Note: the PDK is modified. The flow below ran on ASAP7 with modified .lib files, in which the cells' delays, pin capacitances and power were randomly rescaled. The results are therefore not those of the original ASAP7. The other PDK files (.lef, .gds, wire RC) are unchanged.

`src/rtl/noc_inject_arbiter.sv`:
```
// noc_inject_arbiter: packet-level round-robin arbiter sharing one
// NoC injection port; grant is held from header flit to tail flit.
`ifndef Noc_Data_Width
`define Noc_Data_Width 32
`endif

module noc_inject_arbiter #(
    parameter int NUM_REQ = 4,
    parameter int DATA_W  = `Noc_Data_Width,
    parameter int CNT_W   = 16
) (
    input  logic                      noc_clk,
    input  logic                      noc_rst_n,
    input  logic [NUM_REQ-1:0]        req_valid,
    output logic [NUM_REQ-1:0]        req_ready,
    input  logic [NUM_REQ*DATA_W-1:0] req_flit,
    input  logic [NUM_REQ-1:0]        req_is_header,
    input  logic [NUM_REQ-1:0]        req_is_tail,
    output logic                      out_valid,
    input  logic                      out_ready,
    output logic [DATA_W-1:0]         out_flit,
    output logic                      out_is_header,
    output logic                      out_is_tail,
    output logic [2:0]                grant_id,
    output logic                      busy,
    output logic [NUM_REQ-1:0]        err_flags,
    input  logic                      err_clear,
    output logic [CNT_W-1:0]          pkt_cnt
);

    typedef enum logic {IDLE, LOCKED} state_t;

    state_t             state, state_n;
    logic [2:0]         rr_ptr, rr_n, grant_n;
    logic               first, first_n;
    logic [NUM_REQ-1:0] err_n;
    logic [CNT_W-1:0]   cnt_n;
    logic [NUM_REQ-1:0] cand, stray;
    logic               g_valid;
    logic               found;
    logic               xfer;

    assign cand  = req_valid & req_is_header;
    assign stray = req_valid & ~req_is_header;
    assign busy  = (state == LOCKED);

    // Select the granted requester's lane; flit and flags always follow it.
    always_comb begin
        g_valid       = 1'b0;
        out_flit      = '0;
        out_is_header = 1'b0;
        out_is_tail   = 1'b0;
        for (int i = 0; i < NUM_REQ; i++) begin
            if (i == int'(grant_id)) begin
                g_valid       = req_valid[i];
                out_flit      = req_flit[i*DATA_W +: DATA_W];
                out_is_header = req_is_header[i];
                out_is_tail   = req_is_tail[i];
            end
        end
    end

    // Next-state, arbitration, handshake and error/counter updates.
    always_comb begin
        state_n   = state;
        grant_n   = grant_id;
        rr_n      = rr_ptr;
        first_n   = first;
        err_n     = err_flags;
        cnt_n     = pkt_cnt;
        req_ready = '0;
        out_valid = 1'b0;
        found     = 1'b0;
        xfer      = 1'b0;
        unique case (state)
            IDLE: begin
                for (int i = NUM_REQ - 1; i >= 0; i--) begin
                    if (cand[i] && i >= int'(rr_ptr)) begin
                        found   = 1'b1;
                        grant_n = 3'(i);
                    end
                end
                if (!found) begin
                    for (int i = NUM_REQ - 1; i >= 0; i--) begin
                        if (cand[i]) begin
                            found   = 1'b1;
                            grant_n = 3'(i);
                        end
                    end
                end
                if (found) begin
                    state_n = LOCKED;
                    first_n = 1'b1;
                end
                req_ready = stray;
                err_n     = err_flags | stray;
            end
            LOCKED: begin
                out_valid = g_valid;
                for (int i = 0; i < NUM_REQ; i++) begin
                    if (i == int'(grant_id)) req_ready[i] = out_ready;
                end
                xfer = g_valid & out_ready;
                if (xfer) begin
                    first_n = 1'b0;
                    if (out_is_header && !first) begin
                        for (int i = 0; i < NUM_REQ; i++) begin
                            if (i == int'(grant_id)) err_n[i] = 1'b1;
                        end
                    end
                    if (out_is_tail) begin
                        state_n = IDLE;
                        rr_n    = (int'(grant_id) == NUM_REQ - 1) ?
                                  3'd0 : grant_id + 3'd1;
                        cnt_n   = pkt_cnt + CNT_W'(1);
                    end
                end
            end
            default: ;
        endcase
        if (err_clear) err_n = '0;
        if (!noc_rst_n) begin
            req_ready = '0;
            out_valid = 1'b0;
        end
    end

    // State and bookkeeping registers.
    always_ff @(posedge noc_clk or negedge noc_rst_n) begin
        if (!noc_rst_n) begin
            state     <= IDLE;
            rr_ptr    <= 3'd0;
            grant_id  <= 3'd0;
            first     <= 1'b0;
            err_flags <= '0;
            pkt_cnt   <= '0;
        end else begin
            state     <= state_n;
            rr_ptr    <= rr_n;
            grant_id  <= grant_n;
            first     <= first_n;
            err_flags <= err_n;
            pkt_cnt   <= cnt_n;
        end
    end

endmodule

```
`config.mk`:
```
export PLATFORM = asap7
export DESIGN_NAME = noc_inject_arbiter
export DESIGN_NICKNAME = d
export VERILOG_FILES = /design/src/rtl/noc_inject_arbiter.sv
export SDC_FILE = /design/constraint.sdc
export NUM_CORES = 1
export LEC_CHECK = 0
export BUFFER_PORTS_ARGS = -buffer_cell BUFx2_ASAP7_75t_R
export CORE_MARGIN = 1
export CORE_UTILIZATION = 35
export CORNER = WC
export DETAILED_ROUTE_END_ITERATION = 8
export PLACE_DENSITY = 0.69
export SLEW_MARGIN = 10
export SYNTH_ARGS = -nofsm -noshare
export SYNTH_HDL_FRONTEND = slang
export SYNTH_SLANG_ARGS = --single-unit
export WC_NLDM_LIB_FILES = /design/modified/asap7sc7p5t_AO_RVT_SS_nldm_211120.lib /design/modified/asap7sc7p5t_INVBUF_RVT_SS_nldm_220122.lib /design/modified/asap7sc7p5t_OA_RVT_SS_nldm_211120.lib /design/modified/asap7sc7p5t_SIMPLE_RVT_SS_nldm_211120.lib /design/modified/asap7sc7p5t_SEQ_RVT_SS_nldm_220123.lib
```
`constraint.sdc`:
```
# times in ps, capacitances in fF
create_clock -name noc_clk -period 730 [get_ports noc_clk]
set_input_delay 73 -clock noc_clk [delete_from_list [all_inputs] [get_ports noc_clk]]
set_output_delay 73 -clock noc_clk [all_outputs]
set_load 2 [all_outputs]
```
`asap7_excerpts/config.mk`:
```
# Some lines of asap7/config.mk
# A value set with ?= is a default, which the design's own settings replace.
export DONT_USE_CELLS          = *x1p*_ASAP7* *xp*_ASAP7*
export DONT_USE_CELLS          += SDF* ICG*
export IO_PLACER_H             ?= M4
export IO_PLACER_V             ?= M5
export PLACE_DENSITY ?= 0.60
export MIN_ROUTING_LAYER       ?= M2
export MIN_CLK_ROUTING_LAYER   ?= M4
export MAX_ROUTING_LAYER       ?= M7
```
`asap7_excerpts/tech.lef`:
```
# Some lines of asap7/lef/asap7_tech_1x_201209.lef
LAYER M1
  TYPE ROUTING ;
  DIRECTION VERTICAL ;
  PITCH 0.036 ;
  WIDTH 0.018 ;
END M1
LAYER M2
  TYPE ROUTING ;
  DIRECTION HORIZONTAL ;
  WIDTH 0.018 ;
  PITCH 0.045 0.036 ;
END M2
LAYER M3
  TYPE ROUTING ;
  DIRECTION VERTICAL ;
  PITCH 0.036 ;
  WIDTH 0.018 ;
END M3
LAYER M4
  TYPE ROUTING ;
  DIRECTION HORIZONTAL ;
  PITCH 0.048 ;
  WIDTH 0.024 ;
END M4
LAYER M5
  TYPE ROUTING ;
  DIRECTION VERTICAL ;
  PITCH 0.048 ;
  WIDTH 0.024 ;
END M5
LAYER M6
  TYPE ROUTING ;
  DIRECTION HORIZONTAL ;
  PITCH 0.064 ;
  WIDTH 0.032 ;
END M6
LAYER M7
  TYPE ROUTING ;
  DIRECTION VERTICAL ;
  PITCH 0.064 ;
  WIDTH 0.032 ;
  TYPE ROUTING ;
  DIRECTION VERTICAL ;
END M7
# Some lines of asap7/lef/asap7sc7p5t_28_R_1x_220121a.lef
SITE asap7sc7p5t
  CLASS CORE ;
  SIZE 0.054 BY 0.270 ;
END asap7sc7p5t
```
`asap7_excerpts/setRC.tcl`:
```
# Some lines of asap7/setRC.tcl
# Resistance in kohm and capacitance in fF, per um of wire. Final timing uses extracted values instead.
set_layer_rc -layer M2 -resistance 4.62311E-02 -capacitance 1.84542E-01
set_layer_rc -layer M3 -resistance 3.63251E-02 -capacitance 1.53955E-01
set_layer_rc -layer M4 -resistance 2.03083E-02 -capacitance 1.89434E-01
set_layer_rc -layer M5 -resistance 1.93005E-02 -capacitance 1.71593E-01
set_layer_rc -layer M6 -resistance 1.18619E-02 -capacitance 1.76146E-01
set_layer_rc -layer M7 -resistance 1.25311E-02 -capacitance 1.47030E-01
set_wire_rc -signal -resistance 3.23151E-02 -capacitance 1.73323E-01
set_wire_rc -clock -resistance 5.13971E-02 -capacitance 1.44549E-01
```
`asap7_excerpts/modified/cells.lib`:
```
/* modified .lib (not the original values) */
/* An excerpt, not the whole library; the values are the modified ones that the flow read. Cells:
   for some kinds of gate, the type with the most total area after synthesis of run 1. Some cells of
   the worst setup path after layout of run 1 are included. Delay tables are given for some arcs of
   that path, cut to the rows and columns near its slews and loads. Of an arc's conditions, only
   those that set its delay on the path are kept. The other tables are samples, cut to their first
   index points. All files have the units and conditions of the first. Other cells, attributes and
   tables are omitted. */
/* /design/modified/asap7sc7p5t_AO_RVT_SS_nldm_211120.lib (modified) */
library (asap7sc7p5t_AO_RVT_SS_nldm_211120) {
  delay_model : table_lookup;
  capacitive_load_unit (1,ff);
  leakage_power_unit : "1pW";
  time_unit : "1ps";
  voltage_unit : "1V";
  input_threshold_pct_fall : 50;
  input_threshold_pct_rise : 50;
  nom_voltage : 0.63;
  output_threshold_pct_fall : 50;
  output_threshold_pct_rise : 50;
  slew_lower_threshold_pct_fall : 10;
  slew_lower_threshold_pct_rise : 10;
  slew_upper_threshold_pct_fall : 90;
  slew_upper_threshold_pct_rise : 90;
  lu_table_template (delay_template_7x7_x1) {
    variable_1 : input_net_transition;
    variable_2 : total_output_net_capacitance;
  }
  power_lut_template (power_template_7x7_x1) {
    variable_1 : input_transition_time;
    variable_2 : total_output_net_capacitance;
  }
  cell (AO221x1_ASAP7_75t_R) {
    area : 0.1458;
    leakage_power () {
      value : 1568.18;
    }
    pin (Y) {
      direction : output;
      function : "(A1 * A2) + (B1 * B2) + (C)";
      timing () {
        related_pin : "C";
        timing_sense : positive_unate;
        timing_type : combinational;
        when : "(A1 * !A2 * !B1 * !B2)";
        cell_rise (delay_template_7x7_x1) {
          index_1 ("20, 40");
          index_2 ("0.72, 1.44");
          values ( \
            "26.4344, 30.8537", \
            "32.4071, 36.8312" \
          );
        }
      }
      internal_power () {
        related_pin : "C";
        when : "(!A1 * !A2 * !B1 * !B2)";
        rise_power (power_template_7x7_x1) {
          index_1 ("5, 10");
          index_2 ("0.72, 1.44");
          values ( \
            "0.102905, 0.106455", \
            "0.101271, 0.10491" \
          );
        }
      }
    }
    pin (A1) {
      direction : input;
      capacitance : 0.419669;
    }
    pin (A2) {
      direction : input;
      capacitance : 0.388481;
    }
    pin (B1) {
      direction : input;
      capacitance : 0.46431;
    }
    pin (B2) {
      direction : input;
      capacitance : 0.433019;
    }
    pin (C) {
      direction : input;
      capacitance : 0.429979;
    }
  }
}
/* /design/modified/asap7sc7p5t_INVBUF_RVT_SS_nldm_220122.lib (modified) */
library (asap7sc7p5t_INVBUF_RVT_SS_nldm_211120) {
  lu_table_template (delay_template_7x7_x1) {
    variable_1 : input_net_transition;
    variable_2 : total_output_net_capacitance;
  }
  power_lut_template (power_template_7x7_x1) {
    variable_1 : input_transition_time;
    variable_2 : total_output_net_capacitance;
  }
  cell (BUFx2_ASAP7_75t_R) {
    area : 0.0729;
    leakage_power () {
      value : 1320.13;
    }
    pin (Y) {
      direction : output;
      function : "A";
      internal_power () {
        related_pin : "A";
        rise_power (power_template_7x7_x1) {
          index_1 ("5, 10, 20");
          index_2 ("1.44, 2.88");
          values ( \
            "0.117763, 0.123127", \
            "0.116135, 0.121319", \
            "0.112553, 0.116946" \
          );
        }
      }
    }
    pin (A) {
      direction : input;
      capacitance : 0.450785;
    }
  }
  cell (BUFx3_ASAP7_75t_R) {
    area : 0.08748;
    pin (Y) {
      direction : output;
      function : "A";
      timing () {
        related_pin : "A";
        timing_sense : positive_unate;
        timing_type : combinational;
        cell_rise (delay_template_7x7_x1) {
          index_1 ("10, 20, 40, 80");
          index_2 ("5.76, 11.52, 23.04");
          values ( \
            "40.2789, 55.336, 84.8581", \
            "44.7106, 59.7624, 89.2878", \
            "52.7055, 67.7466, 97.3118", \
            "64.6456, 79.8016, 109.261" \
          );
        }
      }
    }
    pin (A) {
      direction : input;
      capacitance : 0.523059;
    }
  }
  cell (INVx1_ASAP7_75t_R) {
    area : 0.04374;
    leakage_power () {
      value : 445.51;
    }
    pin (Y) {
      direction : output;
      function : "!A";
    }
    pin (A) {
      direction : input;
      capacitance : 0.480376;
    }
  }
  cell (INVx2_ASAP7_75t_R) {
    area : 0.05832;
    pin (Y) {
      direction : output;
      function : "!A";
      timing () {
        related_pin : "A";
        timing_sense : negative_unate;
        timing_type : combinational;
        cell_rise (delay_template_7x7_x1) {
          index_1 ("40, 80, 160");
          index_2 ("5.76, 11.52");
          values ( \
            "45.2056, 68.1269", \
            "61.379, 87.4201", \
            "82.4433, 119.134" \
          );
        }
      }
    }
    pin (A) {
      direction : input;
      capacitance : 0.920769;
    }
  }
}
/* /design/modified/asap7sc7p5t_OA_RVT_SS_nldm_211120.lib (modified) */
library (asap7sc7p5t_OA_RVT_SS_nldm_211120) {
  lu_table_template (delay_template_7x7_x1) {
    variable_1 : input_net_transition;
    variable_2 : total_output_net_capacitance;
  }
  cell (OA21x2_ASAP7_75t_R) {
    area : 0.10206;
    leakage_power () {
      value : 2345.94;
    }
    pin (Y) {
      direction : output;
      function : "(A1 * B) + (A2 * B)";
      timing () {
        related_pin : "A1";
        timing_sense : positive_unate;
        timing_type : combinational;
        cell_rise (delay_template_7x7_x1) {
          index_1 ("5, 10, 20");
          index_2 ("1.44, 2.88, 5.76");
          values ( \
            "27.1776, 32.3995, 41.5139", \
            "28.5556, 33.7847, 42.9021", \
            "31.6626, 36.8669, 45.9912" \
          );
        }
      }
    }
    pin (A1) {
      direction : input;
      capacitance : 0.559175;
    }
    pin (A2) {
      direction : input;
      capacitance : 0.591787;
    }
    pin (B) {
      direction : input;
      capacitance : 0.579453;
    }
  }
}
/* /design/modified/asap7sc7p5t_SIMPLE_RVT_SS_nldm_211120.lib (modified) */
library (asap7sc7p5t_SIMPLE_RVT_SS_nldm_211120) {
  lu_table_template (delay_template_7x7_x1) {
    variable_1 : input_net_transition;
    variable_2 : total_output_net_capacitance;
  }
  cell (AND3x1_ASAP7_75t_R) {
    area : 0.08748;
    leakage_power () {
      value : 1613.35;
    }
    pin (Y) {
      direction : output;
      function : "(A * B * C)";
      timing () {
        related_pin : "B";
        timing_sense : positive_unate;
        timing_type : combinational;
        cell_rise (delay_template_7x7_x1) {
          index_1 ("80, 160, 320");
          index_2 ("0.72, 1.44, 2.88");
          values ( \
            "57.6789, 64.7427, 76.8937", \
            "70.9059, 78.2243, 90.5865", \
            "90.2482, 98.2216, 111.201" \
          );
        }
      }
    }
    pin (A) {
      direction : input;
      capacitance : 0.587075;
    }
    pin (B) {
      direction : input;
      capacitance : 0.546912;
    }
    pin (C) {
      direction : input;
      capacitance : 0.546067;
    }
  }
  cell (NAND2x1_ASAP7_75t_R) {
    area : 0.08748;
    leakage_power () {
      value : 1019.9;
    }
    pin (Y) {
      direction : output;
      function : "(!A) + (!B)";
      timing () {
        related_pin : "A";
        timing_sense : negative_unate;
        timing_type : combinational;
        cell_rise (delay_template_7x7_x1) {
          index_1 ("5, 10");
          index_2 ("0.72, 1.44, 2.88");
          values ( \
            "17.2097, 22.6666, 33.3506", \
            "19.1, 24.6038, 35.3321" \
          );
        }
      }
    }
    pin (A) {
      direction : input;
      capacitance : 0.91565;
    }
    pin (B) {
      direction : input;
      capacitance : 0.9152;
    }
  }
  cell (NOR2x1_ASAP7_75t_R) {
    area : 0.08748;
    leakage_power () {
      value : 1284.9;
    }
    pin (Y) {
      direction : output;
      function : "(!A * !B)";
      timing () {
        related_pin : "A";
        timing_sense : negative_unate;
        timing_type : combinational;
        cell_rise (delay_template_7x7_x1) {
          index_1 ("5, 10, 20");
          index_2 ("0.72, 1.44, 2.88");
          values ( \
            "10.7374, 14.318, 21.401", \
            "11.9941, 15.6013, 22.7134", \
            "14.1697, 17.8038, 24.9592" \
          );
        }
      }
    }
    pin (A) {
      direction : input;
      capacitance : 0.996617;
    }
    pin (B) {
      direction : input;
      capacitance : 1.01299;
    }
  }
  cell (OR3x1_ASAP7_75t_R) {
    area : 0.08748;
    leakage_power () {
      value : 1357.97;
    }
    pin (Y) {
      direction : output;
      function : "(A) + (B) + (C)";
      timing () {
        related_pin : "A";
        timing_sense : positive_unate;
        timing_type : combinational;
        cell_rise (delay_template_7x7_x1) {
          index_1 ("5, 10");
          index_2 ("0.72, 1.44, 2.88");
          values ( \
            "22.9085, 28.712, 39.8328", \
            "24.9852, 30.8173, 41.9905" \
          );
        }
      }
    }
    pin (A) {
      direction : input;
      capacitance : 0.499753;
    }
    pin (B) {
      direction : input;
      capacitance : 0.464922;
    }
    pin (C) {
      direction : input;
      capacitance : 0.465396;
    }
  }
  cell (TIEHIx1_ASAP7_75t_R) {
    area : 0.04374;
    leakage_power () {
      value : 1.04952;
    }
    pin (H) {
      direction : output;
      function : "1";
    }
  }
  cell (XNOR2x2_ASAP7_75t_R) {
    area : 0.16038;
    leakage_power () {
      value : 3509.56;
    }
    pin (Y) {
      direction : output;
      function : "(A * B) + (!A * !B)";
      timing () {
        related_pin : "A";
        timing_sense : positive_unate;
        timing_type : combinational;
        when : "B";
        cell_rise (delay_template_7x7_x1) {
          index_1 ("5, 10, 20");
          index_2 ("1.44, 2.88, 5.76");
          values ( \
            "29.3256, 34.7376, 44.0887", \
            "30.5426, 35.9566, 45.3085", \
            "32.9413, 38.3453, 47.7002" \
          );
        }
      }
    }
    pin (A) {
      direction : input;
      capacitance : 0.685665;
    }
    pin (B) {
      direction : input;
      capacitance : 0.652681;
    }
  }
}
/* /design/modified/asap7sc7p5t_SEQ_RVT_SS_nldm_220123.lib (modified) */
library (asap7sc7p5t_SEQ_RVT_SS_nldm_220123) {
  lu_table_template (delay_template_7x7) {
    variable_1 : input_net_transition;
    variable_2 : total_output_net_capacitance;
  }
  power_lut_template (passive_power_template_7x1) {
    variable_1 : input_transition_time;
  }
  cell (DFFASRHQNx1_ASAP7_75t_R) {
    area : 0.37908;
    leakage_power () {
      value : 4004.39;
    }
    pin (QN) {
      direction : output;
      function : "IQN";
      timing () {
        related_pin : "CLK";
        timing_sense : non_unate;
        timing_type : rising_edge;
        cell_fall (delay_template_7x7) {
          index_1 ("80, 160");
          index_2 ("5.76, 11.52, 23.04");
          values ( \
            "128.718, 157.186, 207.721", \
            "142.345, 170.831, 221.365" \
          );
        }
      }
    }
    pin (CLK) {
      direction : input;
      capacitance : 0.507759;
      internal_power () {
        when : "(!D * !RESETN * !SETN * !QN)";
        rise_power (passive_power_template_7x1) {
          index_1 ("5, 10");
          values ( \
            "0.17406, 0.172771" \
          );
        }
      }
    }
    pin (D) {
      direction : input;
      capacitance : 0.617539;
    }
    pin (RESETN) {
      direction : input;
      capacitance : 0.823709;
    }
    pin (SETN) {
      direction : input;
      capacitance : 1.2009;
    }
    ff (IQN,IQNN) {
      clear : "!SETN";
      clocked_on : "CLK";
      next_state : "!D";
      preset : "!RESETN";
    }
  }
}
```
(results with the modified .lib)
# [Cells and area after synthesis of run 1, for the excerpt's cell types]
[synth_cells_by_type] cell="DFFASRHQNx1" n=28 area_um2=10.614
[synth_cells_by_type] cell="AO221x1" n=32 area_um2=4.666
[synth_cells_by_type] cell="BUFx2" n=48 area_um2=3.499
[synth_cells_by_type] cell="XNOR2x2" n=13 area_um2=2.085
[synth_cells_by_type] cell="AND3x1" n=19 area_um2=1.662
[synth_cells_by_type] cell="INVx1" n=32 area_um2=1.400
[synth_cells_by_type] cell="OA21x2" n=8 area_um2=0.816
[synth_cells_by_type] cell="NOR2x1" n=7 area_um2=0.612
[synth_cells_by_type] cell="BUFx3" n=4 area_um2=0.350
[synth_cells_by_type] cell="NAND2x1" n=4 area_um2=0.350
[synth_cells_by_type] cell="OR3x1" n=4 area_um2=0.350
[synth_cells_by_type] cell="INVx2" n=2 area_um2=0.117
[synth_cells_by_type] cell="TIEHIx1" n=1 area_um2=0.044
[synth_cells_by_type] cell="types not in the excerpt (17)" n=99 area_um2=10.979
[synth_cells_by_type] cell="all cells" n=301 area_um2=37.544

# [Worst setup path after layout of run 1, arc by arc]
# Loads are pin plus wire capacitance. Wire resistance can move a delay away from a plain table lookup.
[layout_path_start] path_type="flip-flop to output port" launch_clk_at_ps=94.6
[layout_path_arcs] cell="DFFASRHQNx1" arc="CLK -> QN" edges="rise -> fall" wire_delay_in_ps=0.0 in_slew_ps=92.2 load_cap_fF=6.91 arc_delay_ps=136.3
[layout_path_arcs] cell="INVx2" arc="A -> Y" edges="fall -> rise" wire_delay_in_ps=0.4 in_slew_ps=87.5 load_cap_fF=10.59 arc_delay_ps=85.3
[layout_path_arcs] cell="AND3x1" arc="B -> Y" edges="rise -> rise" wire_delay_in_ps=0.5 in_slew_ps=119.9 load_cap_fF=0.54 arc_delay_ps=62.5
[layout_path_arcs] cell="BUFx3" arc="A -> Y" edges="rise -> rise" wire_delay_in_ps=0.0 in_slew_ps=23.3 load_cap_fF=19.37 arc_delay_ps=79.2
[layout_path_arcs] cell="AO32x1" arc="B1 -> Y" edges="rise -> rise" wire_delay_in_ps=3.8 in_slew_ps=123.5 load_cap_fF=1.07 arc_delay_ps=56.4
[layout_path_arcs] cell="AO221x1" arc="C -> Y" edges="rise -> rise" wire_delay_in_ps=0.1 in_slew_ps=25.4 load_cap_fF=0.47 arc_delay_ps=26.5
[layout_path_arcs] cell="BUFx2" arc="A -> Y" edges="rise -> rise" wire_delay_in_ps=0.0 in_slew_ps=18.0 load_cap_fF=2.19 arc_delay_ps=37.9
[layout_capture] arrival_time_ps=583.7 t_required_ps=657.0 setup_slack_ps=73.3

(results with the modified .lib)
==> metrics.csv, run 1 <==
stage,metric,value,unit
outcome,status,"finished, violations left",
outcome,violations,hold timing,
layout,drive_gt1_share,54.19,%
floorplan,start_util,35.48,%
sta,fmax,1523,MHz
critical_path,critPathSlowestCell,DFFASRHQNx1,
critical_path,cp.arrival,584,ps
detailed_routing,routed_wl,1270,microns
sta,hold_ws,-0.5860,ps
min_path,hold_path.class,in -> async,
place,place_area,52.31,sq um
sta,tns,0,ps
detailed_routing,first_pass_iters,4,
grt,grt_overflow,0,
clock_tree,htree_levels,1,
detailed_routing,drt-vias-per-instance,6.968,
critical_path,cp-end-kind,output port,
grt,grt_max_degree,35,
clock_tree,cts_setup_buffers,0,
clock_tree,clk_pin_slew_worst_paths,93,ps
layout,fin_cells,565,
clock_tree,cts.sinks,28,
floorplan,fp.dieArea,152.7,sq um
power_and_ir_drop,peakVddDrop,2478,uV
place,hpwlAfterDp,1041,microns
flow_run,drv_cap,0,
sta,fin_crit_sh,89.95,%
sta,min_period,656.7,ps
synth,synth_comb_area_leader,compound AO/OA/AOI/OAI gates,
sta,worst_slew_pin_slew,172.3,ps
critical_path,crit_fanout,34,
synth,synth_fa_ha_area_share,0,%
synth,synth-xor-area-share,6.019,%
synth,yosys.area.top_type,DFFASRHQNx1,
floorplan,die_w,12.36,microns
synth,synth_cell_types,30,
synth,synth_top_area_share,28.27,%
grt,grt_usage,9.485,%
floorplan,coreArea,105.8,sq um
detailed_routing,drtIter0Drc,153,
synth,synth-simple-area-share,16.08,%
detailed_routing,routedWlPerCell,2.248,microns
sta,relSlewSlack,46.15,%
floorplan,rows,38,
clock_tree,clk_latency,96,ps
sta,final_hold_viol_count,4,
critical_path,cp-start-kind,flip-flop,
floorplan,pin_count,207,
place,portBuffers,206,
power_and_ir_drop,p_leak,0.4652,uW
sta,rsz0062_at_grt,false,
clock_tree,clockBufferDepth,2,
power_and_ir_drop,cellPowerDensity,5887,nW/um^2
synth,yosysMostFrequentCell,BUFx2,
critical_path,setup.worst_path.class,reg -> out,
critical_path,crit_required,657,ps
place,placedCellCount,561,
synth,synth_seq_area_share,28.27,%
synth,synthCells,301,
synth,synth_area_leaders,"DFFASRHQNx1 (28%), AO221x1 (12%), AO32x1 (9.9%)",
sta,finalClockSkew,9.966,ps
layout,fin_nets,635,
detailed_routing,drc,0,
synth,synthArstFlopShare,100.0,%
synth,ys.flop_type,DFFASRHQNx1,
grt,grt_pass1_wl,1883,microns
detailed_routing,antenna_left,0,
sta,setup_viol,0,
layout,nFillCells,597,
synth,syn_area,37.54,sq um
sta,drv_slew,0,
synth,ys_ff_latch,28,
clock_tree,holdBufCountCts,1,
layout,stdcell_area,52.60,sq um
layout,antenna_cells,0,
detailed_routing,vias,3937,
synth,syn_avg_cell_area,0.1247,sq um
critical_path,slowest_delay,136,ps
clock_tree,cts_resized,0,
floorplan,fp.dieH,12.36,microns
critical_path,crit_chain,INVx2 > AND3x1 > BUFx3 > AO32x1 > AO221x1 > BUFx2,
clock_tree,cts_tree,built,
power_and_ir_drop,finalPower,309.7,uW
clock_tree,cts-root-buf,BUFx2,
place,globalplace.congestion,0.5328,
clock_tree,numCtsBuffers,3,
synth,yosys-top-cells-count,"BUFx2 (48), AO221x1 (32), AO32x1 (32), INVx1 (32), DFFASRHQNx1 (28)",
synth,synth_compound_area_share,34.17,%
layout,areaGrowthSynthToFinish,40.11,%
grt,grt_pass1_vias,3627,
synth,yosys_warnings,1,
[area by class of cell]
type,instances,area [sq um],area share [%]
timing repair buffer,212,15.53,29.52
clock buffer,3,0.2187,0.4157
tie,28,1.225,2.328
multi-input combinational,182,21.13,40.16
tap,76,2.216,4.213
inverter,36,1.677,3.187
sequential,28,10.61,20.18
[through the flow]
stage | util (%) | setup slack (ps)
6_report | 49.71 | 73.33
3_3_place_gp | 49.44 | 163.6
5_1_grt | 49.71 | 44.47
4_1_cts | 49.71 | 74.34
2_1_floorplan | - | 256.6
3_5_place_dp | 49.44 | 160.7
[cells in the final DEF, fill, tap and decap left out, types with 4 or more instances in the layout]
| master | n |
|---|---|
| AND2x2 | 17 |
| AND3x1 | 19 |
| AND4x1 | 6 |
| AND5x1 | 4 |
| AO21x1 | 10 |
| AO221x1 | 32 |
| AO22x1 | 7 |
| AO32x1 | 32 |
| AOI21x1 | 4 |
| BUFx2 | 210 |
| BUFx3 | 5 |
| DFFASRHQNx1 | 28 |
| INVx1 | 32 |
| NAND2x1 | 4 |
| NOR2x1 | 7 |
| OA21x2 | 8 |
| OR3x1 | 4 |
| TIEHIx1 | 28 |
| XNOR2x2 | 13 |
[worst max-delay path, delay by kind of cell (launching register included)]
| kind | cells | cell delay [ps] |
|---|---|---|
| buffers and inverters | 3 | 202 |
| AOI/OAI and AO/OA | 2 | 83 |
| and+or+nand+nor | 1 | 63 |
| DFF | 1 | 136 |
[layer usage]
metal | wire length [microns] | global-route usage [%]
M2 | 425 | 22.64
M3 | 504 | 16.54
M4 | 210 | 3.836
M5 | 129 | 3.914
M6 | 0 | 0
M7 | 0 | 0
[flip-flops by register name (all words and copies together), names as in the netlist]
name,count
busy,1
err_flags,4
first,1
grant_id,3
pkt_cnt,16
rr_ptr,3
[worst paths after layout]
kind	from	endpoint	slack [ps]	cells past startpoint
max in group asynchronous	noc_rst_n	grant_id[0]	586	3
max	grant_id[1]	out_flit[24]	73	6
min reg2reg	pkt_cnt[15]	pkt_cnt[15]	69	1
min in group noc_clk	out_ready	first	16	3
max reg2reg	grant_id[0]	pkt_cnt[15]	147	6
min	noc_rst_n	err_flags[0]	-0.6	2
[power by group]
group	leakage [uW]	switching (uW)	total (uW)	internal [uW]
sequential	0.0723	13.8	57.7	43.8
clock	0.00198	11.3	14.2	2.88
combinational	0.391	115	238	122
[logic make-up after synthesis]
group / count (synthesis)
other cells: 1
simple gates: 66
flops: 28
buf+inv: 90
compound gates: 102
xor+xnor: 14
Power figures use the tool's default switching activity.
==> inputs of run 2 (changes only) <==
--- a/config.mk
+++ b/config.mk
@@ -5,7 +5,7 @@
 export SDC_FILE = /design/constraint.sdc
 export NUM_CORES = 1
 export LEC_CHECK = 0
-export BUFFER_PORTS_ARGS = -buffer_cell BUFx2_ASAP7_75t_R
+export BUFFER_PORTS_ARGS = -buffer_cell BUFx4_ASAP7_75t_R
 export CORE_MARGIN = 1
 export CORE_UTILIZATION = 35
 export CORNER = WC
(results with the modified .lib)
==> run 2 against run 1 <==
Against the previous run: maximum frequency fell by 1.2%; combinational power rose by 12%; sequential share of layout area fell by 2.2 points; via count rose by 1.3%; core utilization rose by 6.0 points; the run now ends clean; die area did not move; flip-flop and latch count did not move.
==> metrics.csv, run 2 (same netlist as run 1, synthesis figures left out) <==
stage,metric,value,unit,change
floorplan,rows,38,,unchanged
detailed_routing,drtIter0Drc,131,,-14%
grt,grt_pass1_vias,3628,,+0.028%
critical_path,reg2reg_slack,134,ps,-13 ps
critical_path,cp-end-kind,output port,,
critical_path,r2r_end,pkt_cnt[15],,
critical_path,slowest_delay,137,ps,about the same
power_and_ir_drop,cellPowerDensity,5923,nW/um^2,+0.61%
grt,grt_max_degree,37,,+5.7%
layout,top_register,pkt_cnt,,
critical_path,crit_chain,INVx3 > AND3x1 > BUFx3 > AO32x1 > AO221x1 > BUFx4,,
place,hpwlAfterDp,1105,microns,+6.1%
place,globalplace.congestion,0.5435,,+2.0%
flow_run,drv_cap,0,,unchanged
clock_tree,cts_resized,0,,unchanged
clock_tree,holdBufCountCts,0,,-1
detailed_routing,routedWlPerCell,2.374,microns,+5.6%
sta,worst_slew_pin_slew,248.4,ps,+76.13 ps
layout,layout_common_cells,"BUFx4 (206), INVx1 (32), AO221x1 (32), AO32x1 (32)",,
detailed_routing,first_pass_iters,4,,unchanged
layout,drive_gt1_share,54.10,%,-0.094 points
outcome,status,"finished, final reports clean",,
place,dp_slack,154.1,ps,-6.625 ps
sta,tns,0,ps,unchanged
detailed_routing,drt-vias-per-instance,7.073,,+1.5%
layout,antenna_cells,0,,unchanged
clock_tree,cts_setup_buffers,0,,unchanged
clock_tree,numCtsBuffers,3,,unchanged
sta,hold_ws,3.312,ps,+3.898 ps
critical_path,reg2reg_depth,6,,unchanged
floorplan,start_util,35.48,%,unchanged
sta,fmax,1504,MHz,-1.2%
critical_path,reg2reg_from,grant_id[0],,
layout,largest_reg_flops,16,,unchanged
layout,multi_input_area,21.13,sq um,unchanged
sta,drv_slew,0,,unchanged
clock_tree,htree_levels,1,,unchanged
power_and_ir_drop,finalPower,349.1,uW,+13%
sta,rsz0062_at_grt,false,,
sta,finalClockSkew,10.37,ps,+0.4002 ps
grt,grt_usage,9.963,%,+0.48 points
sta,fin_crit_sh,91.06,%,+1.1 points
floorplan,coreArea,105.8,sq um,unchanged
layout,register_area,10.61,sq um,unchanged
layout,areaGrowthSynthToFinish,57.01,%,
clock_tree,clk_latency,96,ps,about the same
place,portBuffers,206,,unchanged
min_path,hold_path.class,in -> async,,
critical_path,crit_required,657,ps,about the same
critical_path,cp-start-kind,flip-flop,,
clock_tree,cts.sinks,28,,unchanged
power_and_ir_drop,peakVddDrop,2729,uV,+10%
grt,grt_pass1_wl,1944,microns,+3.2%
layout,final_common_cell,BUFx4,,
detailed_routing,antenna_left,0,,unchanged
clock_tree,cts-root-buf,BUFx2,,
critical_path,crit_fanout,28,,-18%
detailed_routing,drc,0,,unchanged
clock_tree,clockBufferDepth,2,,unchanged
sta,min_period,664.8,ps,+8.097 ps
power_and_ir_drop,p_leak,0.5843,uW,+26%
sta,final_hold_viol_count,0,,-4
floorplan,fp.dieArea,152.7,sq um,unchanged
floorplan,fp.dieH,12.36,microns,unchanged
layout,nFillCells,588,,-1.5%
sta,relSlewSlack,22.36,%,-24 points
critical_path,cp.arrival,592,ps,+8 ps
layout,stdcell_area,58.95,sq um,+12%
sta,setup_viol,0,,unchanged
detailed_routing,vias,3989,,+1.3%
detailed_routing,routed_wl,1339,microns,+5.4%
grt,grt_overflow,0,,unchanged
clock_tree,cts_tree,built,,
critical_path,critPathSlowestCell,DFFASRHQNx1,,
clock_tree,clk_pin_slew_worst_paths,96,ps,+3 ps
critical_path,setup.worst_path.class,reg -> out,,
sta,fin_ws,65.23,ps,-8.097 ps
place,place_area,58.29,sq um,+11%
layout,fin_nets,633,,-0.31%
floorplan,pin_count,207,,unchanged
layout,top_regs,"pkt_cnt x16, err_flags x4",,
floorplan,die_w,12.36,microns,unchanged
-- run 2: worst max-delay path by stage --
| stage | startpoint | to | slack (ps) | depth (start not counted) |
|---|---|---|---|---|
| 4_1_cts | grant_id[0] | out_flit[24] | 67 | 6 |
| 2_1_floorplan | pkt_cnt[0] | pkt_cnt[15] | 257 | 6 |
| 3_3_place_gp | grant_id[2] | pkt_cnt[15] | 163 | 6 |
| 5_1_grt | grant_id[0] | out_flit[6] | 39 | 4 |
| 6_report | grant_id[0] | out_flit[10] | 65 | 6 |
| 3_5_place_dp | grant_id[0] | pkt_cnt[15] | 154 | 6 |
-- run 2: report_power, final --
group	leakage (uW)	switching [uW]	total, uW	internal, uW
combinational	0.503	116	267	150
clock	0.00891	11.8	24.1	12.2
sequential	0.0723	13.8	57.7	43.8
-- run 2: metrics by stage --
stage | utilization, % | instances
2_1_floorplan | - | 328
3_3_place_gp | 55.08 | 560
3_5_place_dp | 55.08 | 560
4_1_cts | 55.70 | 564
5_1_grt | 55.70 | 564
6_report | 55.70 | 564
-- run 2: worst max-delay path, delay by kind of cell, from the launching register on --
kind	cells	cell delay, ps
buffers and inverters	3	192
AO/OA/AOI/OAI	2	78
flip-flops	1	137
AND/OR/NAND/NOR	1	85
-- run 2: layout make-up --
cell class / instances / area share [%]
Timing Repair Buffer: 210 / 36.36
Multi-Input combinational cell: 182 / 35.84
Sequential cell: 28 / 18.01
Tap cell: 76 / 3.760
Inverter: 36 / 2.844
Tie cell: 28 / 2.078
Clock buffer: 4 / 1.113
-- run 2: routing by layer --
| metal | global-route usage (%) | vias up | wire length (microns) |
|---|---|---|---|
| M7 | 0 | - | 0 |
| M4 | 4.392 | 128 | 208 |
| M2 | 22.08 | 2017 | 441 |
| M6 | 0 | 0 | 0 |
| M1 | - | 1453 | - |
| M5 | 4.488 | 2 | 136 |
| M3 | 18.24 | 389 | 552 |
